===== config.mk =====
export PLATFORM = ihp-sg13g2
export DESIGN_NAME = fifo_rd_packer_flat
export DESIGN_NICKNAME = d
export VERILOG_FILES = /design/src/rtl/fifo_pkg.sv /design/src/rtl/fifo_rd_packer_if.sv /design/src/rtl/pack_lane_reg.sv /design/src/rtl/fifo_rd_packer.sv /design/src/flat_wrapper.sv
export SDC_FILE = /design/constraint.sdc
export NUM_CORES = 1
export LEC_CHECK = 0
export BUFFER_PORTS_ARGS = -buffer_cell sg13g2_buf_2
export CORE_MARGIN = 25
export CORE_UTILIZATION = 53
export DETAILED_ROUTE_END_ITERATION = 7
export PLACE_DENSITY = 0.8
export SLEW_MARGIN = 10
export SYNTH_ARGS = -nofsm -noshare
export SYNTH_HDL_FRONTEND = slang
export SYNTH_SLANG_ARGS = --single-unit

===== constraint.sdc =====
create_clock -name clk -period 1.3 [get_ports clk]
set_input_delay 0.065 -clock clk [delete_from_list [all_inputs] [get_ports clk]]
set_output_delay 0.065 -clock clk [all_outputs]
set_load 0.02 [all_outputs]

===== src/rtl/fifo_pkg.sv =====
// Shared definitions for the async FIFO and its read-side packer.
// Holds the default geometry and the packer FSM state encoding.
package fifo_pkg;

    localparam int DEF_WIDTH   = 8;
    localparam int DEF_PACK    = 4;
    localparam int DEF_TIMEOUT = 16;

    typedef logic [0:0] state_t;

    localparam state_t FILL = 1'b0;
    localparam state_t HOLD = 1'b1;

endpackage


===== src/rtl/fifo_rd_packer_if.sv =====
// FIFO read port plus packed output beat, bundled for the packer boundary.
// The master side is the packer: it drives the pop strobe and the output beat.
interface fifo_rd_packer_if
    import fifo_pkg::*;
#(
    parameter int WIDTH = DEF_WIDTH,
    parameter int PACK  = DEF_PACK
);
    logic                    fifo_empty;
    logic [WIDTH-1:0]        fifo_rdata;
    logic                    fifo_read;
    logic                    flush;
    logic                    out_valid;
    logic                    out_ready;
    logic [WIDTH*PACK-1:0]   out_data;
    logic [PACK-1:0]         out_keep;

    modport master (
        input  fifo_empty, fifo_rdata, flush, out_ready,
        output fifo_read, out_valid, out_data, out_keep
    );

    modport slave (
        output fifo_empty, fifo_rdata, flush, out_ready,
        input  fifo_read, out_valid, out_data, out_keep
    );
endinterface


===== src/rtl/pack_lane_reg.sv =====
// One WIDTH-bit lane of the output beat; load wins over clear.
// Single-cycle update, no handshake of its own.
module pack_lane_reg #(
    parameter int WIDTH = 8
) (
    input  logic             clk,
    input  logic             reset,
    input  logic             ld,
    input  logic             clr,
    input  logic [WIDTH-1:0] d,
    output logic [WIDTH-1:0] q
);
    logic [WIDTH-1:0] data_q, data_d;

    always_comb begin
        data_d = data_q;
        if (ld) begin
            data_d = d;
        end else if (clr) begin
            data_d = '0;
        end
    end

    always_ff @(posedge clk) begin
        if (reset) begin
            data_q <= '0;
        end else begin
            data_q <= data_d;
        end
    end

    assign q = data_q;
endmodule


===== src/rtl/fifo_rd_packer.sv =====
// Packs PACK fall-through FIFO words into one beat; beat valid on the edge of the last pop.
// Stalls popping while a beat is held and out_ready is low; flush/timeout emit partial beats.
module fifo_rd_packer
    import fifo_pkg::*;
#(
    parameter int WIDTH   = DEF_WIDTH,
    parameter int PACK    = DEF_PACK,
    parameter int TIMEOUT = DEF_TIMEOUT,
    parameter int CNT_W   = 3,
    parameter int TO_W    = 5
) (
    input  logic             clk,
    input  logic             reset,
    fifo_rd_packer_if.master bus
);
    localparam logic [CNT_W-1:0] CNT_LAST = CNT_W'(PACK - 1);
    localparam logic [TO_W-1:0]  TO_LAST  = (TIMEOUT == 0) ? '0 : TO_W'(TIMEOUT - 1);

    state_t                  state_q, state_d;
    logic [CNT_W-1:0]        count_q, count_d;
    logic [TO_W-1:0]         idle_q, idle_d;
    logic [PACK-1:0]         keep_q, keep_d;
    logic [PACK-1:0]         lane_ld;
    logic                    lane_clr;
    logic                    accept;
    logic                    pop;
    logic [WIDTH*PACK-1:0]   data_w;

    // Accepting a held beat frees the lanes in the same cycle, so popping continues.
    assign accept = (state_q == HOLD) && bus.out_ready;
    assign pop    = !bus.fifo_empty && !reset && ((state_q == FILL) || accept);

    always_comb begin
        state_d  = state_q;
        count_d  = count_q;
        idle_d   = '0;
        keep_d   = keep_q;
        lane_ld  = '0;
        lane_clr = 1'b0;
        if (state_q == FILL) begin
            if (pop) begin
                for (int k = 0; k < PACK; k++) begin
                    if (count_q == CNT_W'(k)) begin
                        lane_ld[k] = 1'b1;
                    end
                end
                keep_d  = keep_q | lane_ld;
                count_d = count_q + 1'b1;
            end
            if (pop && (count_q == CNT_LAST)) begin
                state_d = HOLD;
            end else if (bus.flush && ((count_q != '0) || pop)) begin
                state_d = HOLD;
            end else if ((TIMEOUT != 0) && (count_q != '0) && !pop && (idle_q == TO_LAST)) begin
                state_d = HOLD;
            end else if ((count_q != '0) && !pop) begin
                idle_d = (idle_q == '1) ? idle_q : idle_q + 1'b1;
            end
        end else if (accept) begin
            state_d  = FILL;
            lane_clr = 1'b1;
            count_d  = '0;
            keep_d   = '0;
            if (pop) begin
                lane_ld[0] = 1'b1;
                keep_d[0]  = 1'b1;
                count_d    = CNT_W'(1);
            end
        end
    end

    always_ff @(posedge clk) begin
        if (reset) begin
            state_q <= FILL;
            count_q <= '0;
            idle_q  <= '0;
            keep_q  <= '0;
        end else begin
            state_q <= state_d;
            count_q <= count_d;
            idle_q  <= idle_d;
            keep_q  <= keep_d;
        end
    end

    for (genvar k = 0; k < PACK; k++) begin : g_lane
        pack_lane_reg #(
            .WIDTH (WIDTH)
        ) u_lane (
            .clk   (clk),
            .reset (reset),
            .ld    (lane_ld[k]),
            .clr   (lane_clr),
            .d     (bus.fifo_rdata),
            .q     (data_w[k*WIDTH +: WIDTH])
        );
    end

    assign bus.fifo_read = pop;
    assign bus.out_valid = (state_q == HOLD);
    assign bus.out_data  = data_w;
    assign bus.out_keep  = keep_q;
endmodule

===== src/flat_wrapper.sv =====
// flat-port wrapper written by rule: the top's interface ports become plain ports
module fifo_rd_packer_flat import fifo_pkg::*;
#(
    parameter int WIDTH   = DEF_WIDTH,
    parameter int PACK    = DEF_PACK,
    parameter int TIMEOUT = DEF_TIMEOUT,
    parameter int CNT_W   = 3,
    parameter int TO_W    = 5
)
  (clk, reset, bus_fifo_empty, bus_fifo_rdata, bus_flush, bus_out_ready, bus_fifo_read, bus_out_valid, bus_out_data, bus_out_keep);
  fifo_rd_packer_if #(.WIDTH(WIDTH), .PACK(PACK)) bus_i ();
  input  logic clk;
  input  logic reset;
  input wire logic [$bits(bus_i.fifo_empty)-1:0] bus_fifo_empty;
  input wire logic [$bits(bus_i.fifo_rdata)-1:0] bus_fifo_rdata;
  input wire logic [$bits(bus_i.flush)-1:0] bus_flush;
  input wire logic [$bits(bus_i.out_ready)-1:0] bus_out_ready;
  output wire logic [$bits(bus_i.fifo_read)-1:0] bus_fifo_read;
  output wire logic [$bits(bus_i.out_valid)-1:0] bus_out_valid;
  output wire logic [$bits(bus_i.out_data)-1:0] bus_out_data;
  output wire logic [$bits(bus_i.out_keep)-1:0] bus_out_keep;
  assign bus_i.fifo_empty = bus_fifo_empty;
  assign bus_i.fifo_rdata = bus_fifo_rdata;
  assign bus_i.flush = bus_flush;
  assign bus_i.out_ready = bus_out_ready;
  assign bus_fifo_read = bus_i.fifo_read;
  assign bus_out_valid = bus_i.out_valid;
  assign bus_out_data = bus_i.out_data;
  assign bus_out_keep = bus_i.out_keep;
  fifo_rd_packer #(.WIDTH(WIDTH), .PACK(PACK), .TIMEOUT(TIMEOUT), .CNT_W(CNT_W), .TO_W(TO_W)) u_core (.clk(clk), .reset(reset), .bus(bus_i));
endmodule

===== ihp-sg13g2_excerpts/config.mk =====
# Excerpt of ihp-sg13g2/config.mk
# The design's config.mk overrides what is set with ?=.
export DONT_USE_CELLS += \
sg13g2_lgcp_1 \
sg13g2_sighold \
sg13g2_slgcp_1 \
sg13g2_dfrbp_2
export IO_PLACER_V ?= Metal2
export IO_PLACER_H ?= Metal3
export MIN_ROUTING_LAYER    ?= Metal2
export MAX_ROUTING_LAYER    ?= Metal5

===== ihp-sg13g2_excerpts/tech.lef =====
# Excerpt of ihp-sg13g2/lef/sg13g2_tech.lef
LAYER Metal2
  TYPE ROUTING ;
  DIRECTION VERTICAL ;
  PITCH 0.48 ;
  WIDTH 0.20 ;
END Metal2
LAYER Metal3
  TYPE ROUTING ;
  DIRECTION HORIZONTAL ;
  PITCH 0.42 ;
  WIDTH 0.20 ;
END Metal3
LAYER Metal4
  TYPE ROUTING ;
  DIRECTION VERTICAL ;
  PITCH 0.48 ;
  WIDTH 0.20 ;
END Metal4
LAYER Metal5
  TYPE ROUTING ;
  DIRECTION HORIZONTAL ;
  PITCH 0.42 ;
  WIDTH 0.20 ;
END Metal5
# Excerpt of ihp-sg13g2/lef/sg13g2_stdcell.lef
SITE CoreSite
  CLASS CORE ;
  SIZE 0.48 BY 3.78 ;
END CoreSite

===== ihp-sg13g2_excerpts/setRC.tcl =====
# Excerpt of ihp-sg13g2/setRC.tcl
# Resistance in kohm and capacitance in pF, per um of wire. Final timing uses extracted values instead.
set_layer_rc -layer Metal2 -resistance 2.53519E-03 -capacitance 1.69121E-04
set_layer_rc -layer Metal3 -resistance 1.54329E-03 -capacitance 1.82832E-04
set_layer_rc -layer Metal4 -resistance 6.31424E-04 -capacitance 1.66454E-04
set_layer_rc -layer Metal5 -resistance 6.84051E-04 -capacitance 8.57431E-05
set_wire_rc -signal -resistance 2.07259E-03 -capacitance 1.73072E-04
set_wire_rc -clock -resistance 2.48603E-03 -capacitance 1.44812E-04

===== ihp-sg13g2_excerpts/cells.lib =====
/* Excerpt of the cell library that the flow read, with its values unchanged. Cells: for some kinds
   of gate, the type with the most instances after synthesis of run 1. Some cells of the worst setup
   path after layout of run 1 are included. Some of that path's arcs have their delay table, in
   full. Further tables are examples, with their first few index points only. Other cells,
   attributes and tables are omitted. */
/* ihp-sg13g2/lib/sg13g2_stdcell_typ_1p20V_25C.lib */
library (sg13g2_stdcell_typ_1p20V_25C) {
  delay_model : table_lookup;
  capacitive_load_unit (1,pf);
  leakage_power_unit : "1pW";
  time_unit : "1ns";
  voltage_unit : "1V";
  nom_temperature : 25;
  nom_voltage : 1.2;
  operating_conditions (sg13g2_stdcell_typ_1p20V_25C) {
    process : 1;
    temperature : 25;
    voltage : 1.2;
  }
  lu_table_template (TIMING_DELAY_7x7ds1) {
    variable_1 : input_net_transition;
    variable_2 : total_output_net_capacitance;
  }
  power_lut_template (passive_POWER_7x1ds1) {
    variable_1 : input_transition_time;
  }
  cell (sg13g2_a21oi_1) {
    area : 9.072;
    cell_leakage_power : 114.477;
    pin (Y) {
      direction : "output";
      function : "!((A1*A2)+B1)";
    }
    pin (A1) {
      direction : "input";
      capacitance : 0.00301392;
      rise_capacitance : 0.00298592;
      fall_capacitance : 0.00304192;
    }
    pin (A2) {
      direction : "input";
      capacitance : 0.00304949;
      rise_capacitance : 0.00309582;
      fall_capacitance : 0.00300316;
    }
    pin (B1) {
      direction : "input";
      capacitance : 0.00287829;
      rise_capacitance : 0.0029488;
      fall_capacitance : 0.00280779;
    }
  }
  cell (sg13g2_dfrbpq_1) {
    area : 48.9888;
    cell_leakage_power : 510.516;
    pin (Q) {
      direction : "output";
      function : "IQ";
    }
    pin (CLK) {
      direction : "input";
      capacitance : 0.00276968;
      rise_capacitance : 0.00296935;
      fall_capacitance : 0.00253673;
      internal_power () {
        rise_power (passive_POWER_7x1ds1) {
          index_1 ("0.0186, 0.0966, 0.174");
          values ( \
            "0.0110468, 0.0106605, 0.0106869" \
          );
        }
      }
    }
    pin (D) {
      direction : "input";
      capacitance : 0.00141962;
      rise_capacitance : 0.00140953;
      fall_capacitance : 0.00142972;
    }
    pin (RESET_B) {
      direction : "input";
      capacitance : 0.00508666;
      rise_capacitance : 0.00509659;
      fall_capacitance : 0.00507838;
    }
    ff (IQ,IQN) {
      clear : "RESET_B'";
      clocked_on : "CLK";
      next_state : "D";
    }
  }
  cell (sg13g2_inv_1) {
    area : 5.4432;
    pin (Y) {
      direction : "output";
      function : "!(A)";
      timing () {
        related_pin : "A";
        timing_sense : negative_unate;
        timing_type : combinational;
        cell_rise (TIMING_DELAY_7x7ds1) {
          index_1 ("0.0186, 0.0966, 0.174, 0.3294, 0.6408, 1.263, 2.5074");
          index_2 ("0.001, 0.0234, 0.039, 0.0648, 0.108, 0.18, 0.3");
          values ( \
            "0.0205647, 0.0848969, 0.128137, 0.199515, 0.318905, 0.518173, 0.849492", \
            "0.0398334, 0.127379, 0.172342, 0.243951, 0.363448, 0.563548, 0.894211", \
            "0.0494593, 0.16103, 0.211237, 0.285953, 0.405855, 0.604919, 0.93662", \
            "0.06145, 0.213087, 0.276414, 0.363301, 0.491278, 0.693125, 1.02497", \
            "0.0755205, 0.288689, 0.374069, 0.487653, 0.64212, 0.86334, 1.20383", \
            "0.0904964, 0.386189, 0.508826, 0.663145, 0.869187, 1.1435, 1.52963", \
            "0.103076, 0.507299, 0.680755, 0.904929, 1.19043, 1.56201, 2.05537" \
          );
        }
      }
    }
    pin (A) {
      direction : "input";
      capacitance : 0.00286745;
      rise_capacitance : 0.0029192;
      fall_capacitance : 0.00281571;
    }
  }
  cell (sg13g2_nand3_1) {
    area : 9.072;
    cell_leakage_power : 87.1848;
    pin (Y) {
      direction : "output";
      function : "!(A*B*C)";
    }
    pin (A) {
      direction : "input";
      capacitance : 0.00287977;
      rise_capacitance : 0.00291574;
      fall_capacitance : 0.0028438;
    }
    pin (B) {
      direction : "input";
      capacitance : 0.00300949;
      rise_capacitance : 0.00311491;
      fall_capacitance : 0.00290407;
    }
    pin (C) {
      direction : "input";
      capacitance : 0.00297917;
      rise_capacitance : 0.00310025;
      fall_capacitance : 0.00285809;
    }
  }
  cell (sg13g2_nor2b_2) {
    area : 12.7008;
    pin (Y) {
      direction : "output";
      function : "!(A+!B_N)";
      timing () {
        related_pin : "B_N";
        timing_sense : positive_unate;
        timing_type : combinational;
        cell_rise (TIMING_DELAY_7x7ds1) {
          index_1 ("0.0186, 0.0966, 0.174, 0.3294, 0.6408, 1.263, 2.5074");
          index_2 ("0.001, 0.0468, 0.078, 0.1296, 0.216, 0.36, 0.6");
          values ( \
            "0.0785573, 0.213982, 0.30378, 0.452294, 0.700361, 1.11411, 1.80351", \
            "0.116584, 0.252127, 0.34221, 0.490906, 0.739416, 1.15316, 1.84362", \
            "0.14183, 0.278166, 0.368214, 0.51686, 0.765546, 1.17908, 1.86885", \
            "0.178896, 0.316831, 0.406917, 0.555457, 0.803968, 1.21797, 1.90772", \
            "0.230183, 0.372619, 0.462722, 0.611102, 0.859727, 1.27363, 1.96328", \
            "0.299348, 0.451771, 0.541562, 0.690273, 0.938432, 1.35275, 2.04218", \
            "0.39223, 0.563752, 0.653312, 0.801278, 1.05065, 1.46385, 2.15312" \
          );
        }
      }
    }
    pin (A) {
      direction : "input";
      capacitance : 0.00567165;
      rise_capacitance : 0.00582798;
      fall_capacitance : 0.00551533;
    }
    pin (B_N) {
      direction : "input";
      capacitance : 0.00268047;
      rise_capacitance : 0.00272502;
      fall_capacitance : 0.00263592;
    }
  }
}

* Word-level counts from Yosys, hierarchy flattened
Index checks and enable logic that the tools add are counted.
** Word-level totals
- Flip-flop bits (word level) :: 45
** Operators by class
- Add/subtract/negate cells :: 2
- Equality and inequality tests :: 6
- Mux-type cells :: 36
- Bitwise logic cells :: 3
- Reduce and logical (&&, ||, !) cells :: 21
** Operators by type and width (number)
- $mux 8 :: 5
- $mux 1 :: 23
- $mux 4 :: 4
- $mux 3 :: 4
- $reduce_bool 2->1 :: 5
- $logic_and 1x1->1 :: 7
- $eq 3x2->1 const B :: 2
- $reduce_or 6->1 :: 1
- $add 5x1->5 const B :: 1
- $eq 5x4->1 const B :: 1
- $eq 5x5->1 const B :: 1
- $or 4x4->4 :: 1
- $add 3x1->3 const B :: 1
- $eq 3x1->1 const B :: 1
- $logic_not 1->1 :: 3
- $logic_not 3->1 :: 1
- $reduce_bool 3->1 :: 1
- $logic_or 1x1->1 :: 2
- $ne 2x2->1 const B :: 1
- $not 1->1 :: 2
- $reduce_and 2->1 :: 1

* Longest topological paths before layout
Gate-level depths: netlist of run 1.
- Depth after elaboration :: 10
- Depth in mapped cells :: 6
- Depth with buffers taken out :: 5

* Hierarchy
Synthesis of run 1 repeated with hierarchy kept, for this count alone.
** Second synthesis, totals
- Cell total of the unflattened synthesis :: 224
- Area, all modules :: 3986.2 sq um
** Modules (own cells, without submodules)
- pack_lane_reg :: times used 4, cells each 36, area each 684.0 sq um
- fifo_rd_packer :: times used 1, cells each 80, area each 1250.1 sq um

* Worst setup path before layout of run 1
No wires, ideal clock.
- Path kind :: flip-flop to flip-flop
- Start point :: reg u_core.state_q, in the netlist u_core.bus.out_valid
- End point :: reg u_core.g_lane[0].u_lane.data_q[0]
- Arrival time :: 0.911 ns
- Setup slack :: 0.273 ns
- Cell stages (with the launch flop) :: 6
- Path buffers :: 0
- Path through :: dfrbpq_1 > nor2b_2 > nor3_2 > nor2b_2 > a22oi_1 > inv_1
** On the way
- Word-level cells in the longest chain between the ends :: 7
** Ends and longest elaborated chain
- start, declared :: line fifo_rd_packer.sv:19 : state_t state_q, state_d;
- start signal, assigned :: line fifo_rd_packer.sv:79 : state_q <= state_d;
- $logic_and 1x1->1 or $not 1->1 (tied branches) :: line fifo_rd_packer.sv:30, fifo_rd_packer.sv:31
- $logic_or 1x1->1 (*) :: line fifo_rd_packer.sv:31 : assign pop = !bus.fifo_empty && !reset && ((state_q == FILL) || accept);
- $logic_and 1x1->1 (*) :: line fifo_rd_packer.sv:31
- named net bus_fifo_read :: line flat_wrapper.sv:18 : output wire logic [$bits(bus_i.fifo_read)-1:0] bus_fifo_read;
- $mux 1 :: line fifo_rd_packer.sv:64 : if (pop) begin
- $mux 1 :: line fifo_rd_packer.sv:59 : end else if (accept) begin
- $mux 1 (*) :: line fifo_rd_packer.sv:40 : if (state_q == FILL) begin
- $mux 8 or $reduce_bool 2->1 (tied branches)
- end signal, assigned :: line pack_lane_reg.sv:28 : data_q <= data_d;
- end, declared :: line pack_lane_reg.sv:13 : logic [WIDTH-1:0] data_q, data_d;
Mark *: on every way through the listed nets, which the timed path passes. The rest lies on a longest branch.
A chain may end at the register's enable or synchronous reset.

* Worst setup path in the final report of run 1
- Start point :: reg u_core.state_q, in the netlist u_core.bus.out_valid
- End point :: reg u_core.g_lane[0].u_lane.data_q[3]
** On the way
- Word-level cells in the longest chain between the ends :: 7
** Ends and longest elaborated chain (line)
- $logic_and 1x1->1 or $not 1->1 (tied branches) :: fifo_rd_packer.sv:30, fifo_rd_packer.sv:31
- $logic_or 1x1->1 :: fifo_rd_packer.sv:31
- $logic_and 1x1->1 :: fifo_rd_packer.sv:31
- $mux 1 :: fifo_rd_packer.sv:64
- $mux 1 :: fifo_rd_packer.sv:59
- $mux 1 :: fifo_rd_packer.sv:40
- $mux 8 or $reduce_bool 2->1 (tied branches)
Several ways; a longest one is shown, not always the timed one.

* Cells and area after synthesis of run 1, for the excerpt's cell types
** Instances and area
- dfrbpq_1 :: number 45, total area 2204.5 sq um
- a21oi_1 :: number 34, total area 308.4 sq um
- nand3_1 :: number 30, total area 272.2 sq um
- inv_1 :: number 12, total area 65.3 sq um
- nor2b_2 :: number 2, total area 25.4 sq um
- other types (20) :: number 91, total area 828.9 sq um
- total :: number 214, total area 3704.7 sq um

* Worst setup path after layout of run 1, arc by arc
With extracted wires. A load is pins plus wire; the timer also models wire resistance, so a delay can differ from the table's value at that load.
** Start of the path
- Path kind :: flip-flop to flip-flop
- Clock arrival at the launching flip-flop :: 0.2236 ns
** Arc by arc
- dfrbpq_1 :: arc CLK -> Q, edges rise -> fall, input wire delay 0.0000 ns, slew at the input 0.0438 ns, load capacitance 0.0236 pF, arc delay 0.2216 ns
- nor2b_2 :: arc B_N -> Y, edges fall -> fall, input wire delay 0.0002 ns, slew at the input 0.0782 ns, load capacitance 0.0250 pF, arc delay 0.1298 ns
- nor3_2 :: arc C -> Y, edges fall -> rise, input wire delay 0.0002 ns, slew at the input 0.0552 ns, load capacitance 0.0301 pF, arc delay 0.1905 ns
- nor2b_2 :: arc B_N -> Y, edges rise -> rise, input wire delay 0.0006 ns, slew at the input 0.2176 ns, load capacitance 0.0501 pF, arc delay 0.2975 ns
- a22oi_1 :: arc A2 -> Y, edges rise -> fall, input wire delay 0.0018 ns, slew at the input 0.2191 ns, load capacitance 0.0056 pF, arc delay 0.1323 ns
- inv_1 :: arc A -> Y, edges fall -> rise, input wire delay 0.0001 ns, slew at the input 0.0801 ns, load capacitance 0.0035 pF, arc delay 0.0451 ns
** End of the path
- Arrival time :: 1.2432 ns
- Data required time :: 1.4117 ns
- Setup slack :: 0.1684 ns

==> summary.md, run 1 <==
| Metric | Value |
|---|---|
| Status | finished, final reports clean |
| Synth area leader | dfrbpq_1 |
| Pwr Density | roughly 590 nW/um^2 |
| Root buffer cell | buf_4 |
| Fin area | 4612 sq um |
| Crit start category | flop |
| H-tree depth | 3 |
| Max-fanout violation count | 0 |
| Number of global-route vias before repair | approximately 1900 |
| Layout Skew | around 2.5 ps |
| Share of cells above drive strength 1 | 19.57% |
| Number of CTS-inserted buffers | 9 |
| Clock sink total | 45 |
| CP Max Fanout | 8 |
| Post-synthesis cell count | 214 |
| Pleak | 139.3 nW |
| First-pass DRT Iterations | 4 |
| Worst Hold Class | in -> reg |
| N_diodes | 0 |
| Via count | 1804 |
| Largest net degree at the start of global routing | 9 |
| Die Span Y | 133.6 um |
| RSZ-0062 raised after global routing | false |
| Port bufs | 50 |
| Synth cell types | 25 |
| Clock transition at path regs | 50 ps |
| # IOs | 51 |
| Sequential fraction of the synthesis area | ~60% |
| Area after DPL | 4465 sq um |
| Antenna violations before repair | 0 |
| Final ANT Viol Nets | 0 |
| Post-CTS Hold Buffers | 0 |
| Worst-Margin Slew | 268.0 ps |
| Well Taps | 0 |
| Top-area cell type share of the netlist area | 59.51% |
| Area growth syn-to-layout | 24.49% |
| Setup_tns | 0 ps |
| Vias per inst | 5.602 |
| Die width | 133.6 um |
| Setup Fix Bufs, Post-CTS | 0 |
| Cell area after synthesis | 3705 sq um |
| Slew Viols, Final | 0 |
| First-pass GRT wire length | about 12000 um |
| Mapped Avg Cell Area | 17.31 sq um |
| Nets@finish | 334 |
| Peak VDD IR | 4.828 mV |
| CP required | 1410 ps |
| Flip-flop and latch count after synthesis | 45 |
| GRT Total Usage | 6.172% |
| First DRT Iteration DRCs | 109 |
| Crit path kind | reg -> reg |
| HPWL Detailed | 6083 um |
| Fin crit period | 1132 ps |
| Fmax | 883.7 MHz |
| Synth top area cells | dfrbpq_1 60%, a21oi_1 8.3%, nand3_1 7.3% |
| Critical Path End Type | flop |
| Worst-case clock buffer depth | 2 |
| Die area | 17850 sq um |
| Cell Rows | 21 |
| Ys Warns | 1 |
| WL per Instance | 24.09 um |
| Fin crit share | 87.04% |
| Max-Slew Margin vs Limit | about nine tenths |
| Drt total wl | around 7800 um |
| Crit path DAT | 1240 ps |
| Overflow after GRT | 0 |
| Post-Place Worst Slack | 195.5 ps |
| RD Place Congestion | slightly below 0.5 |
| Endpoints failing setup | 0 |
| Max cap viols | 0 |
| Final worst slack | about 170 ps |
| Core box area | 6592 sq um |
| CTS tree | built |
| Hold Vio Cnt, Final | 0 |
| Worst-Skew Late Latency | 220 ps |
| Drc violations | 0 |
| Post-cts resize count | 0 |
| Starting Density | 56.21% |
==> cell usage in the layout (no fill, tap or decap) <==
master	instances
a21o_1	2
inv_1	15
o21ai_1	6
and2_1	1
dfrbpq_1	45
nand2_1	25
or2_1	1
nor3_2	1
tiehi	45
nor2_1	10
nor2b_2	2
nor3_1	4
a22oi_1	8
nand3_1	30
buf_1	15
nor4_1	1
buf_4	9
nand2b_1	5
buf_2	51
and3_1	5
a21oi_1	34
a221oi_1	2
nand4_1	1
nand3b_1	1
nor2b_1	3
==> final timing paths <==
| path | to | from | slack, ps | cells after the start |
|---|---|---|---|---|
| setup / recovery | u_core.g_lane[0].u_lane.q[3] | u_core.bus.out_valid | 170 | 5 |
| hold / removal | u_core.g_lane[3].u_lane.q[5] | bus_fifo_rdata[5] | 40 | 3 |
| setup reg to reg | u_core.g_lane[0].u_lane.q[3] | u_core.bus.out_valid | 170 | 5 |
| hold reg to reg | u_core.g_lane[1].u_lane.q[6] | u_core.g_lane[1].u_lane.q[6] | 300 | 2 |
==> power breakdown <==
group	internal, mW	switching [mW]
Clock	0.261	0.299
Combinational	0.0715	0.142
Sequential	1.93	0.0206
Total	2.26	0.461
==> cells by family (layout without fill, tap and decap cells) <==
family / after synthesis / count (layout) / synth area share (%)
buf+inv: 26 / 90 / 5.289
compound gates: 52 / 52 / 13.61
flops: 45 / 45 / 59.51
simple gates: 90 / 90 / 21.40
other cells: 1 / 45 / 0.1959
==> final cells by class <==
cell class,count,area [sq um]
sequential,45,2205
fill,342,1980
multi-input combinational,142,1297
timing repair buffer,66,571.5
tie,45,326.6
clock buffer,9,130.6
inverter,12,65.32
clock inverter,3,16.33
==> through the flow <==
stage,hold slack (ps),util (%),power (mW),cells
5_1_grt,20.43,69.97,2.828,322
6_report,43.20,69.97,2.722,322
3_5_place_dp,277.5,67.74,2.184,310
3_3_place_gp,270.4,67.74,2.180,310
4_1_cts,32.52,69.97,2.738,322
2_1_floorplan,170.8,-,2.097,258
==> synthesized netlist by cell type <==
cell type  number
buf_2           4
a21oi_1        34
tiehi           1
dfrbpq_1       45
buf_1           7
nand3_1        30
nand2b_1        5
buf_4           3
a22oi_1         8
nor4_1          1
nand4_1         1
o21ai_1         6
nor2b_1         3
nor3_1          4
nand2_1        25
a21o_1          2
nor3_2          1
or2_1           1
nor2b_2         2
and2_1          1
nand3b_1        1
nor2_1         10
and3_1          5
a221oi_1        2
inv_1          12
==> worst max-delay path: stages (launching register included) <==
cell	delay, ps
dfrbpq_1	220
nor2b_2	130
nor3_2	190
nor2b_2	300
a22oi_1	130
inv_1	50
==> per-layer routing <==
layer / vias up / GRT usage (%) / wire, um
Metal1: 942 / - / -
Metal4: 0 / 0 / 241
Metal3: 42 / 9.860 / 3434
Metal2: 820 / 15.45 / 4081
Metal5: - / 0 / 0
==> sequential cells by signal (all words and copies together), names as in the netlist <==
signal and count:
u_core.bus.out_keep 4, u_core.idle_q 5, u_core.g_lane.u_lane.q 32, u_core.bus.out_valid 1, u_core.count_q 3
Note: power is estimated with default switching activity, not from simulation.
==> run 2: changes to the inputs <==
--- a/config.mk
+++ b/config.mk
@@ -7,9 +7,8 @@
 export LEC_CHECK = 0
 export BUFFER_PORTS_ARGS = -buffer_cell sg13g2_buf_2
 export CORE_MARGIN = 25
-export CORE_UTILIZATION = 53
+export CORE_UTILIZATION = 28
 export DETAILED_ROUTE_END_ITERATION = 7
-export PLACE_DENSITY = 0.8
 export SLEW_MARGIN = 10
 export SYNTH_ARGS = -nofsm -noshare
 export SYNTH_HDL_FRONTEND = slang
==> run 2 against run 1 <==
Compared with the run above:
- critical path depth did not move
- largest cell class unchanged
- critical endpoint is now u_core.g_lane[1].u_lane.q[5]
- sequential power barely moved
- die area rose by 53%
- clock power rose by 2%
- utilization fell by 34 points
- combinational power barely moved
- first-iteration DRC count fell by 26%
- critical path type unchanged
- maximum frequency fell by 2.1%
- highest routed layer unchanged
- clock skew barely moved
==> summary.md, run 2 (synthesized netlist as in run 1, its figures left out) <==
| Metric | Value |
|---|---|
| Worst Hold Class | in -> reg |
| Setup crit start | u_core.count_q[0] |
| First-pass DRT Iterations | 4 |
| Nets@finish | 333 |
| Fmax | 865.1 MHz |
| Post-cts resize count | 0 |
| Crit path kind | reg -> reg |
| Crit start category | flop |
| Max-fanout violation count | 0 |
| N_diodes | 0 |
| Pleak | 528.5 nW |
| Via count | 1753 |
| Post-CTS Hold Buffers | 0 |
| Root buffer cell | buf_4 |
| Reg2reg start | u_core.count_q[0] |
| First DRT Iteration DRCs | approximately 80 |
| RSZ-0062 raised after global routing | false |
| Final ANT Viol Nets | 0 |
| CP required | 1410 ps |
| Peak VDD IR | a little over 5 mV |
| Layout Skew | 2.481 ps |
| H-tree depth | 3 |
| Starting Density | 28.60% |
| Antenna violations before repair | 0 |
| RD Place Congestion | 0.4913 |
| Fin crit period | 1156 ps |
| Number of CTS-inserted buffers | 9 |
| Port bufs | 50 |
| Status | finished, final reports clean |
| Drt total wl | a little over 8000 um |
| Cell Rows | 30 |
| Crit path to | u_core.g_lane[1].u_lane.q[5] |
| # IOs | 51 |
| Worst-Margin Slew | 266.3 ps |
| Core box area | 12950 sq um |
| Clock transition at path regs | 50 ps |
| Pwr Density | 593.2 nW/um^2 |
| Die Span Y | ~170 um |
| Worst-Skew Late Latency | 230 ps |
| Largest net degree at the start of global routing | 9 |
| Share of cells above drive strength 1 | 19.94% |
| Final hold slack | 18.51 ps |
| Endpoints failing setup | 0 |
| Most common cell after layout, fill and taps aside | buf_2 |
| Well Taps | 0 |
| Setup Fix Bufs, Post-CTS | 0 |
| WL per Instance | approximately 26 um |
| Overflow after GRT | 0 |
| Number of global-route vias before repair | ~1800 |
| Max reg flops | 32 |
| Critical Path End Type | flop |
| R2R setup slack | roughly 140 ps |
| Max cap viols | 0 |
| Vias per inst | 5.461 |
| Drc violations | 0 |
| Setup_tns | 0 ps |
| Layout Utilization | 35.56% |
| Crit path DAT | 1260 ps |
| Slew Viols, Final | 0 |
| Area growth syn-to-layout | 24.34% |
| First-pass GRT wire length | 12690 um |
| Die area | 27230 sq um |
| Hold Vio Cnt, Final | 0 |
| Reg2Reg Depth | 5 |
| Max-Slew Margin vs Limit | between 80 and 90% |
| FF-to-FF End | u_core.g_lane[1].u_lane.q[5] |
| HPWL Detailed | 6578 um |
| CTS tree | built |
| Min-delay src | reset |
| CP Max Fanout | 6 |
| Fin crit share | 88.92% |
| Clock sink total | between 40 and 50 |
| GRT Total Usage | 4.346% |
| Die width | between 150 and 200 um |
| Most frequent cells in the layout | 52 x buf_2, 45 x dfrbpq_1, 45 x tiehi, 34 x a21oi_1, 30 x nand3_1 |
| Worst-case clock buffer depth | 2 |
run 2: through the flow:
| step | power (mW) | setup slack (ps) | area (sq um) | cells |
|---|---|---|---|---|
| after floorplan | 2.097 | 272.8 | 4024 | 258 |
| after global placement | 2.184 | 210.0 | 4460 | 309 |
| after detailed placement | 2.188 | 169.8 | 4460 | 309 |
| after CTS | 2.766 | 152.9 | 4607 | 321 |
| after global routing | 2.842 | 37.60 | 4607 | 321 |
| final | 2.733 | 144.1 | 4607 | 321 |
run 2: area by class of cell:
| type | instances | area, sq um |
|---|---|---|
| inverter | 12 | 65.32 |
| multi-input combinational | 142 | 1297 |
| sequential | 45 | 2205 |
| tie | 45 | 326.6 |
| timing repair buffer | 65 | 566.1 |
| clock buffer | 9 | 130.6 |
| clock inverter | 3 | 16.33 |
| fill | 885 | 8348 |
run 2: where the power goes:
part | internal, mW | switching [mW]
logic | 0.0714 | 0.140
registers | 1.93 | 0.0204
clock network | 0.261 | 0.311
total | 2.26 | 0.471
run 2: layer usage:
layer / vias up / routed length [um] / GRT usage, %
Metal4: 0 / 137 / 0
Metal5: - / 0 / 0
Metal3: 31 / 3846 / 7.041
Metal2: 775 / 4246 / 10.76
Metal1: 947 / - / -
run 2: worst min path at each step:
stage / end / slack [ps] / depth (start not counted)
after floorplan: u_core.g_lane[1].u_lane.q[0] / 170 / 2
after global placement: u_core.count_q[1] / 260 / 2
after detailed placement: u_core.count_q[1] / 270 / 2
after CTS: u_core.count_q[1] / 7 / 2
after global routing: u_core.count_q[1] / 5 / 2
final: u_core.count_q[1] / 20 / 2
run 2: worst max-delay path, stage by stage (launching register included):
cell,delay [ps]
dfrbpq_1,250
nor2b_1,250
and3_1,240
buf_2,150
nand2_1,70
a21oi_1,80
